===== src/rtl/fano_sim_pkg.sv =====
// Shared definitions for the Fano decoder simulation environment:
// default field widths, sweep-sequencer state codes and a saturating subtract.
package fano_sim_pkg;

    localparam int W_RATE_DEF = 12;
    localparam int W_CNT_DEF  = 16;
    localparam int W_STEP_DEF = 8;

    localparam logic [2:0] ST_IDLE   = 3'd0;
    localparam logic [2:0] ST_ARM    = 3'd1;
    localparam logic [2:0] ST_RUN    = 3'd2;
    localparam logic [2:0] ST_DRAIN  = 3'd3;
    localparam logic [2:0] ST_REPORT = 3'd4;
    localparam logic [2:0] ST_NEXT   = 3'd5;
    localparam logic [2:0] ST_FIN    = 3'd6;

    // Borrow out of the extra top bit means b > a; clamp to the floor instead of wrapping.
    function automatic logic [31:0] sat_sub(input logic [31:0] a,
                                            input logic [31:0] b,
                                            input logic [31:0] floor_val);
        logic [32:0] diff;
        diff = {1'b0, a} - {1'b0, b};
        if (diff[32] || (diff[31:0] < floor_val))
            sat_sub = floor_val;
        else
            sat_sub = diff[31:0];
    endfunction

endpackage


===== src/rtl/err_sweep_ctrl_sat_acc.sv =====
// Saturating accumulator: synchronous clear, conditional add, sticks at all-ones.
module sat_acc #(
    parameter int W = 16
) (
    input  logic         clk,
    input  logic         reset_n,
    input  logic         clr,
    input  logic         en,
    input  logic [W-1:0] add,
    output logic [W-1:0] q
);

    logic [W-1:0] acc_q;
    logic [W-1:0] acc_d;
    logic [W:0]   sum;

    always_comb begin
        sum   = {1'b0, acc_q} + {1'b0, add};
        acc_d = acc_q;
        if (clr)
            acc_d = '0;
        else if (en)
            acc_d = sum[W] ? '1 : sum[W-1:0];
    end

    always_ff @(posedge clk) begin
        if (!reset_n)
            acc_q <= '0;
        else
            acc_q <= acc_d;
    end

    assign q = acc_q;

endmodule


===== src/rtl/err_sweep_ctrl.sv =====
// Bit-error-rate sweep sequencer: programs the error injector per step, gates the
// word source, counts decoder words/bit errors and walks the error period down.
module err_sweep_ctrl
    import fano_sim_pkg::*;
#(
    parameter int W_RATE        = W_RATE_DEF,
    parameter int W_CNT         = W_CNT_DEF,
    parameter int W_STEP        = W_STEP_DEF,
    parameter int ARM_CYCLES    = 2,
    parameter int DRAIN_TIMEOUT = 1024,
    parameter int MIN_RATE      = 1
) (
    input  logic              clk,
    input  logic              reset_n,
    input  logic              i_start,
    input  logic              i_abort,
    input  logic [W_STEP-1:0] i_num_steps,
    input  logic [W_CNT-1:0]  i_words_per_step,
    input  logic [W_RATE-1:0] i_first_err,
    input  logic [W_RATE-1:0] i_rate_init,
    input  logic [W_RATE-1:0] i_rate_dec,
    input  logic              i_src_vld,
    input  logic              i_dec_vld,
    input  logic [W_CNT-1:0]  i_dec_err,
    output logic [W_RATE-1:0] o_first_err,
    output logic [W_RATE-1:0] o_err_rate,
    output logic              o_inj_reset_n,
    output logic              o_src_en,
    output logic              o_busy,
    output logic              o_step_vld,
    output logic [W_STEP-1:0] o_step_idx,
    output logic [W_RATE-1:0] o_step_rate,
    output logic [W_CNT-1:0]  o_step_errs,
    output logic [W_CNT-1:0]  o_step_words,
    output logic              o_step_timeout,
    output logic              o_done
);

    localparam int AW = $clog2(ARM_CYCLES + 1);
    localparam int TW = $clog2(DRAIN_TIMEOUT + 1);
    localparam logic [W_CNT:0] ONE_EXT = 1;

    logic [2:0]        state_q, state_d;
    logic [W_STEP-1:0] num_steps_q, num_steps_d;
    logic [W_STEP-1:0] step_idx_q, step_idx_d;
    logic [W_CNT-1:0]  words_q, words_d;
    logic [W_RATE-1:0] rate_dec_q, rate_dec_d;
    logic [W_RATE-1:0] first_err_q, first_err_d;
    logic [W_RATE-1:0] err_rate_q, err_rate_d;
    logic [AW-1:0]     arm_cnt_q, arm_cnt_d;
    logic [TW-1:0]     timer_q, timer_d;
    logic              timeout_q, timeout_d;
    logic [W_STEP-1:0] res_idx_q, res_idx_d;
    logic [W_RATE-1:0] res_rate_q, res_rate_d;
    logic [W_CNT-1:0]  res_errs_q, res_errs_d;
    logic [W_CNT-1:0]  res_words_q, res_words_d;
    logic              res_timeout_q, res_timeout_d;
    logic              step_vld_q, step_vld_d;
    logic              done_q, done_d;

    logic              cnt_clr;
    logic              src_inc;
    logic              dec_inc;
    logic              src_last;
    logic [W_CNT-1:0]  src_cnt;
    logic [W_CNT-1:0]  dec_cnt;
    logic [W_CNT-1:0]  err_acc;

    sat_acc #(.W(W_CNT)) u_src_cnt (
        .clk     (clk),
        .reset_n (reset_n),
        .clr     (cnt_clr),
        .en      (src_inc),
        .add     (W_CNT'(1)),
        .q       (src_cnt)
    );

    sat_acc #(.W(W_CNT)) u_dec_cnt (
        .clk     (clk),
        .reset_n (reset_n),
        .clr     (cnt_clr),
        .en      (dec_inc),
        .add     (W_CNT'(1)),
        .q       (dec_cnt)
    );

    sat_acc #(.W(W_CNT)) u_err_acc (
        .clk     (clk),
        .reset_n (reset_n),
        .clr     (cnt_clr),
        .en      (dec_inc),
        .add     (i_dec_err),
        .q       (err_acc)
    );

    always_comb begin
        state_d       = state_q;
        num_steps_d   = num_steps_q;
        step_idx_d    = step_idx_q;
        words_d       = words_q;
        rate_dec_d    = rate_dec_q;
        first_err_d   = first_err_q;
        err_rate_d    = err_rate_q;
        arm_cnt_d     = arm_cnt_q;
        timer_d       = timer_q;
        timeout_d     = timeout_q;
        res_idx_d     = res_idx_q;
        res_rate_d    = res_rate_q;
        res_errs_d    = res_errs_q;
        res_words_d   = res_words_q;
        res_timeout_d = res_timeout_q;
        step_vld_d    = 1'b0;
        done_d        = 1'b0;

        cnt_clr  = (state_q == ST_ARM);
        src_inc  = (state_q == ST_RUN) && i_src_vld;
        dec_inc  = ((state_q == ST_RUN) || (state_q == ST_DRAIN)) && i_dec_vld;
        src_last = src_inc && (({1'b0, src_cnt} + ONE_EXT) >= {1'b0, words_q});

        // Abort leaves every result and injector register untouched; only the FSM returns home.
        if (i_abort) begin
            state_d = ST_IDLE;
        end else begin
            case (state_q)
                ST_IDLE: begin
                    if (i_start) begin
                        num_steps_d = i_num_steps;
                        words_d     = (i_words_per_step == '0) ? W_CNT'(1) : i_words_per_step;
                        rate_dec_d  = i_rate_dec;
                        step_idx_d  = '0;
                        if (i_num_steps == '0) begin
                            state_d = ST_FIN;
                        end else begin
                            state_d     = ST_ARM;
                            arm_cnt_d   = '0;
                            first_err_d = i_first_err;
                            err_rate_d  = i_rate_init;
                        end
                    end
                end
                ST_ARM: begin
                    if (arm_cnt_q == AW'(ARM_CYCLES - 1))
                        state_d = ST_RUN;
                    else
                        arm_cnt_d = arm_cnt_q + AW'(1);
                end
                ST_RUN: begin
                    if (src_last) begin
                        state_d = ST_DRAIN;
                        timer_d = '0;
                    end
                end
                ST_DRAIN: begin
                    if (dec_cnt == words_q) begin
                        state_d   = ST_REPORT;
                        timeout_d = 1'b0;
                    end else if (timer_q == TW'(DRAIN_TIMEOUT - 1)) begin
                        state_d   = ST_REPORT;
                        timeout_d = 1'b1;
                    end else begin
                        timer_d = timer_q + TW'(1);
                    end
                end
                ST_REPORT: begin
                    res_idx_d     = step_idx_q;
                    res_rate_d    = err_rate_q;
                    res_errs_d    = err_acc;
                    res_words_d   = dec_cnt;
                    res_timeout_d = timeout_q;
                    step_vld_d    = 1'b1;
                    state_d       = ST_NEXT;
                end
                ST_NEXT: begin
                    if (({1'b0, step_idx_q} + 1'b1) == {1'b0, num_steps_q}) begin
                        state_d = ST_FIN;
                    end else begin
                        step_idx_d = step_idx_q + W_STEP'(1);
                        err_rate_d = W_RATE'(sat_sub(32'(err_rate_q), 32'(rate_dec_q), 32'(MIN_RATE)));
                        arm_cnt_d  = '0;
                        state_d    = ST_ARM;
                    end
                end
                ST_FIN: begin
                    done_d  = 1'b1;
                    state_d = ST_IDLE;
                end
                default: state_d = ST_IDLE;
            endcase
        end
    end

    always_ff @(posedge clk) begin
        if (!reset_n) begin
            state_q       <= ST_IDLE;
            num_steps_q   <= '0;
            step_idx_q    <= '0;
            words_q       <= '0;
            rate_dec_q    <= '0;
            first_err_q   <= '0;
            err_rate_q    <= '0;
            arm_cnt_q     <= '0;
            timer_q       <= '0;
            timeout_q     <= 1'b0;
            res_idx_q     <= '0;
            res_rate_q    <= '0;
            res_errs_q    <= '0;
            res_words_q   <= '0;
            res_timeout_q <= 1'b0;
            step_vld_q    <= 1'b0;
            done_q        <= 1'b0;
        end else begin
            state_q       <= state_d;
            num_steps_q   <= num_steps_d;
            step_idx_q    <= step_idx_d;
            words_q       <= words_d;
            rate_dec_q    <= rate_dec_d;
            first_err_q   <= first_err_d;
            err_rate_q    <= err_rate_d;
            arm_cnt_q     <= arm_cnt_d;
            timer_q       <= timer_d;
            timeout_q     <= timeout_d;
            res_idx_q     <= res_idx_d;
            res_rate_q    <= res_rate_d;
            res_errs_q    <= res_errs_d;
            res_words_q   <= res_words_d;
            res_timeout_q <= res_timeout_d;
            step_vld_q    <= step_vld_d;
            done_q        <= done_d;
        end
    end

    // Injector runs only while a step is live; it is held in reset in IDLE, ARM and FIN.
    assign o_inj_reset_n  = (state_q == ST_RUN) || (state_q == ST_DRAIN) ||
                            (state_q == ST_REPORT) || (state_q == ST_NEXT);
    assign o_src_en       = (state_q == ST_RUN);
    assign o_busy         = (state_q != ST_IDLE);
    assign o_first_err    = first_err_q;
    assign o_err_rate     = err_rate_q;
    assign o_step_vld     = step_vld_q;
    assign o_step_idx     = res_idx_q;
    assign o_step_rate    = res_rate_q;
    assign o_step_errs    = res_errs_q;
    assign o_step_words   = res_words_q;
    assign o_step_timeout = res_timeout_q;
    assign o_done         = done_q;

endmodule


===== config.mk =====
export PLATFORM = asap7
export DESIGN_NAME = err_sweep_ctrl
export DESIGN_NICKNAME = d
export VERILOG_FILES = /design/src/rtl/fano_sim_pkg.sv /design/src/rtl/err_sweep_ctrl_sat_acc.sv /design/src/rtl/err_sweep_ctrl.sv
export SDC_FILE = /design/constraint.sdc
export NUM_CORES = 1
export LEC_CHECK = 0
export ABC_AREA = 0
export ABC_CLOCK_PERIOD_IN_PS = 1045
export BUFFER_PORTS_ARGS = -buffer_cell BUFx2_ASAP7_75t_R
export CORE_MARGIN = 1.5
export CORE_UTILIZATION = 60
export CORNER = BC
export DETAILED_ROUTE_END_ITERATION = 8
export PLACE_DENSITY = 0.92
export SLEW_MARGIN = 20
export SYNTH_ARGS = -nofsm -noshare
export SYNTH_HDL_FRONTEND = slang
export SYNTH_HIERARCHICAL = 1
export SYNTH_MINIMUM_KEEP_SIZE = 0
export SYNTH_SLANG_ARGS = --single-unit

===== constraint.sdc =====
# times in ps, capacitances in fF
create_clock -name clk -period 1045 [get_ports clk]
set_input_delay 52.25 -clock clk [delete_from_list [all_inputs] [get_ports clk]]
set_output_delay 52.25 -clock clk [all_outputs]
set_load 10 [all_outputs]

### Word level (Yosys, flattened, before mapping)

Index checks and enable logic that the tools add are counted.
Widths: inputs -> output; s select.

| storage, ports and cells | value |
|---|---|
| bits in registers | 188 |
| bits of input ports | 82 |
| output and inout port bits | 82 |
| word-level logic and storage cells | 111 |

| cells by class | value |
|---|---|
| add/sub/neg operators | 8 |
| order comparisons | 2 |
| equality and inequality tests | 19 |
| muxes and demuxes | 33 |
| bitwise operators | 3 |
| reduce and logical (&&, ||, !) cells | 26 |

Operators by type and width:

| operator | number |
|---|---|
| $mux 16 | 4 |
| $mux 12 | 4 |
| $add 16x1->17 const B | 2 |
| $mux 11 | 3 |
| $lt 32x1->1 const B | 1 |
| $pmux 12 s2 | 1 |
| $pmux 11 s2 | 1 |
| $mux 3 | 7 |
| $pmux 3 s6 | 1 |
| $add 16x16->17 | 1 |
| $ge 17x16->1 | 1 |
| $eq 16x16->1 | 1 |
| $logic_not 16->1 | 1 |
| $mux 8 | 2 |
| $pmux 8 s2 | 1 |
| $sub 12x12->13 | 1 |
| $ne 2x2->1 const B | 6 |
| $reduce_and 4->1 | 3 |
| $add 11x1->11 const B | 1 |
| $eq 11x10->1 const B | 1 |
| $reduce_and 5->1 | 2 |
| $add 8x1->9 const B | 1 |
| $eq 3x3->1 const B | 3 |
| $eq 9x8->1 | 1 |
| 21 further kinds | 41 |

### Logic depth before layout (Yosys ltp)

| depth | value |
|---|---|
| word-level depth | 6 |
| mapped depth | 16 |
| mapped depth without buffers | 15 |

### Hierarchy

The synthesis kept the hierarchy.

Modules (own cells, without submodules):

| module | instances | cells each | area an instance (um2) |
|---|---|---|---|
| err_sweep_ctrl | 1 | 916 | 115.124 |
| sat_acc | 3 | 204 | 25.267 |

### Least setup slack after synthesis

OpenSTA, ideal clock, no wires.

| path | value |
|---|---|
| kind | register to register |
| from | register err_rate_q[1], in the netlist o_err_rate[1] |
| to | register err_rate_q[0], in the netlist o_err_rate[0] |
| arrival time | 354.0 ps |
| required time | 1032.7 ps |
| setup slack | 678.7 ps |
| stages on the path, launching flop included | 16 |
| path buffers | 1 |
| path through | DFFHQNx1 > INVx1 > FAx1 > INVx1 > FAx1 > INVx1 > MAJx2 > AO221x1 > AO221x1 > AND3x1 > AO21x1 > NAND3x1 > OR5x1 > BUFx2 > AO32x1 > AOI221x1 |

| between the ends | value |
|---|---|
| word-level cells in the longest chain between the ends | 6 |

Ends and longest elaborated chain:

| element | RTL line | RTL |
|---|---|---|
| start, declared | err_sweep_ctrl.sv:49 | `logic [W_RATE-1:0] err_rate_q, err_rate_d;` |
| start signal, assigned | err_sweep_ctrl.sv:218 | `err_rate_q <= err_rate_d;` |
| $sub 12x12->13 * | fano_sim_pkg.sv:22 | `diff = {1'b0, a} - {1'b0, b};` |
| $lt 32x1->1 | fano_sim_pkg.sv:23 | `if (diff[32] \|\| (diff[31:0] < floor_val))` |
| $logic_or 1x1->1 * | fano_sim_pkg.sv:23 |  |
| $mux 12 * | fano_sim_pkg.sv:23 |  |
| $mux 12 * | err_sweep_ctrl.sv:174 | `if (({1'b0, step_idx_q} + 1'b1) == {1'b0, num_steps_q}) begin` |
| $pmux 12 s2 * | err_sweep_ctrl.sv:124 | `case (state_q)` |

Mark *: on every way between the ends. The rest lies on a longest branch, timed or not. The select of a mux whose other input is x is not followed.
A chain may end at the register's enable or synchronous reset.

### Worst setup path in the final report

| path | value |
|---|---|
| from | register state_q[2] |
| to | register first_err_q[11], in the netlist o_first_err[11] |

| between the ends | value |
|---|---|
| word-level cells in the longest chain between the ends | 2 |

Ends and longest elaborated chain:

| element | RTL line | RTL |
|---|---|---|
| start, declared | err_sweep_ctrl.sv:43 | `logic [2:0] state_q, state_d;` |
| start signal, assigned | err_sweep_ctrl.sv:212 | `state_q <= state_d;` |
| $logic_not 3->1 | err_sweep_ctrl.sv:124 |  |
| $reduce_and 4->1 (no source line) | n/a |  |
| end signal, assigned | err_sweep_ctrl.sv:217 | `first_err_q <= first_err_d;` |
| end, declared | err_sweep_ctrl.sv:48 | `logic [W_RATE-1:0] first_err_q, first_err_d;` |

Every way passes these cells.

==> impl_metrics.ini <==
[power_and_ir_drop]
ir_drop_mv = 1.67
p_sw_share_pct = 31.7
leakage_nw = 147
p_per_area_nw_per_um2 = 3430
p_int_w = 0.000500
switchingPower_w = 0.000232
power.share.clock_pct = 32.4
seqPwrFrac_pct = 41.1
power_frac_comb_pct = 26.5

[clocking]
cts_setup_buffers = 0
numCtsBuffers = 17
cts_tree = built
clock-sinks = 188
h-tree-depth = 4
clock_latency_ps = 66
post_cts_resized = 0
ctsLongestPathBuffers = 2
ctsHoldBuffers = 0
cts-root-buf = BUFx4
clkTransAtPathRegs_ps = 16

[cells_and_area]
syn_to_final_growth_pct = 11.9
finalNonFillerCells = 1921
antenna_cells = 0
layout_commonest_cell = INVx1
fillers = 1562
fin_nets = 1865
mostFrequentLayoutCells = INVx1 (191), DFFHQNx1 (188), OA211x2 (172)
final_core_util_pct = 68.3
layout-drive-gt1-share_pct = 43.8
design_area_um2 = 214

[route]
drc_errors = 0
wl_mm = 4.09
wl_per_cell_um = 2.13
ant_nets = 0
drt_iter0_drc = 349
dr.pass1.iters = 6
route.m3.wl_mm = 2.02
via_per_inst = 7.59
wl_m2_mm = 1.49
num_vias = 14600
m4_wirelength_um = 427

[timing]
finalHoldViolCount = 0
fin_crit_sh_pct = 39.2
max_freq_ghz = 2.44
skew_ps = 5.24
max_slew_margin_pct = 35.1
tightest_slew_ps = 208
rsz0062_at_grt = no
slew_viol_final = 0
finalCriticalPeriod_ps = 410
setup_slack_ps = 635
setup_tns_ps = 0
setup_viol = 0

[critical_path]
critical_path_class = flip-flop to flip-flop
worstSetupStartpointType = flip-flop
cp-end-kind = flip-flop
worstPathArrival_ps = 466
cp.required_ps = 1101
critPathMaxFanout = 60

[global_routing]
grt_max_degree = 77
grt_pass1_vias = 13500
grt_first_pass_wirelength_mm = 6.41
grt_usage_pct = 11.1
grt-ovfl-total = 0

[synth]
synthTopCellsByArea = DFFHQNx1 (29%), OA211x2 (11%), NAND2x1 (6.2%)
syn_avg_cell_area_um2 = 0.125
ys_seq_area_share_pct = 28.7
postSynthCellCount = 1528
netlist_area_um2 = 191
synth.largest_area_cell = DFFHQNx1
synth_cell_types = 47
ys.flop_type = DFFHQNx1
ys_ff_latch = 188
ys.warnings.count = 35
async_flop_share_pct = 0
synth_top_area_share_pct = 28.7

[floorplanning]
core_region_area_um2 = 313
dieArea_um2 = 434
initial_core_util_pct = 61.0
rows = 65
fp.dieH_um = 20.8
boundaryPins = 164
die_x_um = 20.8

[placement]
pre_cts_slack_ps = 638
dp_cells = 1889
gp_routability_congestion = 0.586
dpl_cell_area_um2 = 207
dp_hpwl_mm = 3.12
placement.io_buffers = 163

[status]
status = complete, no violations

[flow_run]
cap_violations = 0

[hold_path]
hold_class = input pin to flip-flop
-- flip-flops by register name, summed over array words and instances (netlist names) --
name / count
arm_cnt_q: 2
num_steps_q: 8
o_done: 1
o_err_rate: 12
o_first_err: 12
o_step_errs: 16
o_step_idx: 8
o_step_rate: 12
o_step_timeout: 1
o_step_vld: 1
o_step_words: 16
rate_dec_q: 12
state_q: 3
step_idx_q: 8
timeout_q: 1
timer_q: 11
u_dec_cnt/q: 16
u_err_acc/q: 16
u_src_cnt/q: 16
words_q: 16
-- final timing paths --
check | cells past startpoint | slack, ps | from | to
max reg2reg | 7 | 635 | state_q[2] | o_first_err[11]
min reg2reg | 1 | 37 | arm_cnt_q[1] | arm_cnt_q[1]
max | 7 | 635 | state_q[2] | o_first_err[11]
min | 2 | 5 | i_rate_dec[1] | rate_dec_q[1]
-- area by class of cell --
class                   count  area (µm²)  share of cell area [%]
clock inverters            12        2.46                    1.15
multi-input cells        1049         120                    56.3
clock buffers              20        3.99                    1.87
repair buffers            167        12.2                    5.73
flip-flops and latches    188        54.8                    25.7
tie cells                 134        5.86                    2.74
well taps                 130        3.79                    1.77
inverters                 221        10.1                    4.73
-- per-layer routing --
layer | vias to the layer above | GRT usage [%] | share of wire [%]
M3 | 961 | 23.3 | 50
M4 | 148 | 2.88 | 10
M1 | 5661 | - | -
M2 | 7807 | 24.8 | 36
M6 | 0 | 0 | 0
M5 | 0 | 2.77 | 3.5
M7 | - | 0 | 0
-- synthesized netlist by cell type, types with 14 or more instances --
library cell / n
OR2x2: 31
OAI21x1: 18
OA211x2: 172
AND4x1: 16
NAND2x1: 136
INVx2: 30
AND2x2: 69
NOR2x1: 24
OA21x2: 92
AO21x1: 77
MAJx2: 22
OR4x1: 14
AND3x1: 56
BUFx2: 56
AO32x1: 16
AO22x1: 15
OR3x1: 43
INVx1: 191
DFFHQNx1: 188
XOR2x2: 52
XNOR2x2: 70
-- kinds of logic after synthesis --
family | Yosys count | share of synthesized area, %
other cells | 2 | 0.0458
fa+ha+maj | 27 | 2.05
buf+inv | 289 | 8.24
simple gates | 416 | 19.8
xor+xnor | 135 | 11.4
flops | 188 | 28.7
compound gates | 471 | 29.7
-- metrics by stage --
step                hold WS [ps]  power, W
floorplan                   35.1  0.000477
global placement            36.1  0.000499
detailed placement          36.6  0.000502
CTS                         2.92  0.000732
global route                1.80  0.000748
finish                      5.31  0.000733
-- worst max-delay path: stages, from the launching register on --
cell and delay, ps:
DFFHQNx1 68, INVx1 31, OR3x1 33, OR3x1 19, BUFx3 54, INVx1 86
NAND2x1 64, OA211x2 31
-- power groups by stage --
stage                     clock network, W  logic, W  registers [W]
after floorplan                          0  0.000170       0.000307
after global placement                   0  0.000189       0.000310
after detailed placement                 0  0.000192       0.000310
after CTS                         0.000238  0.000192       0.000301
after global routing              0.000246  0.000201       0.000301
final                             0.000237  0.000194       0.000301
No activity file was read; power rests on OpenSTA's default activity.
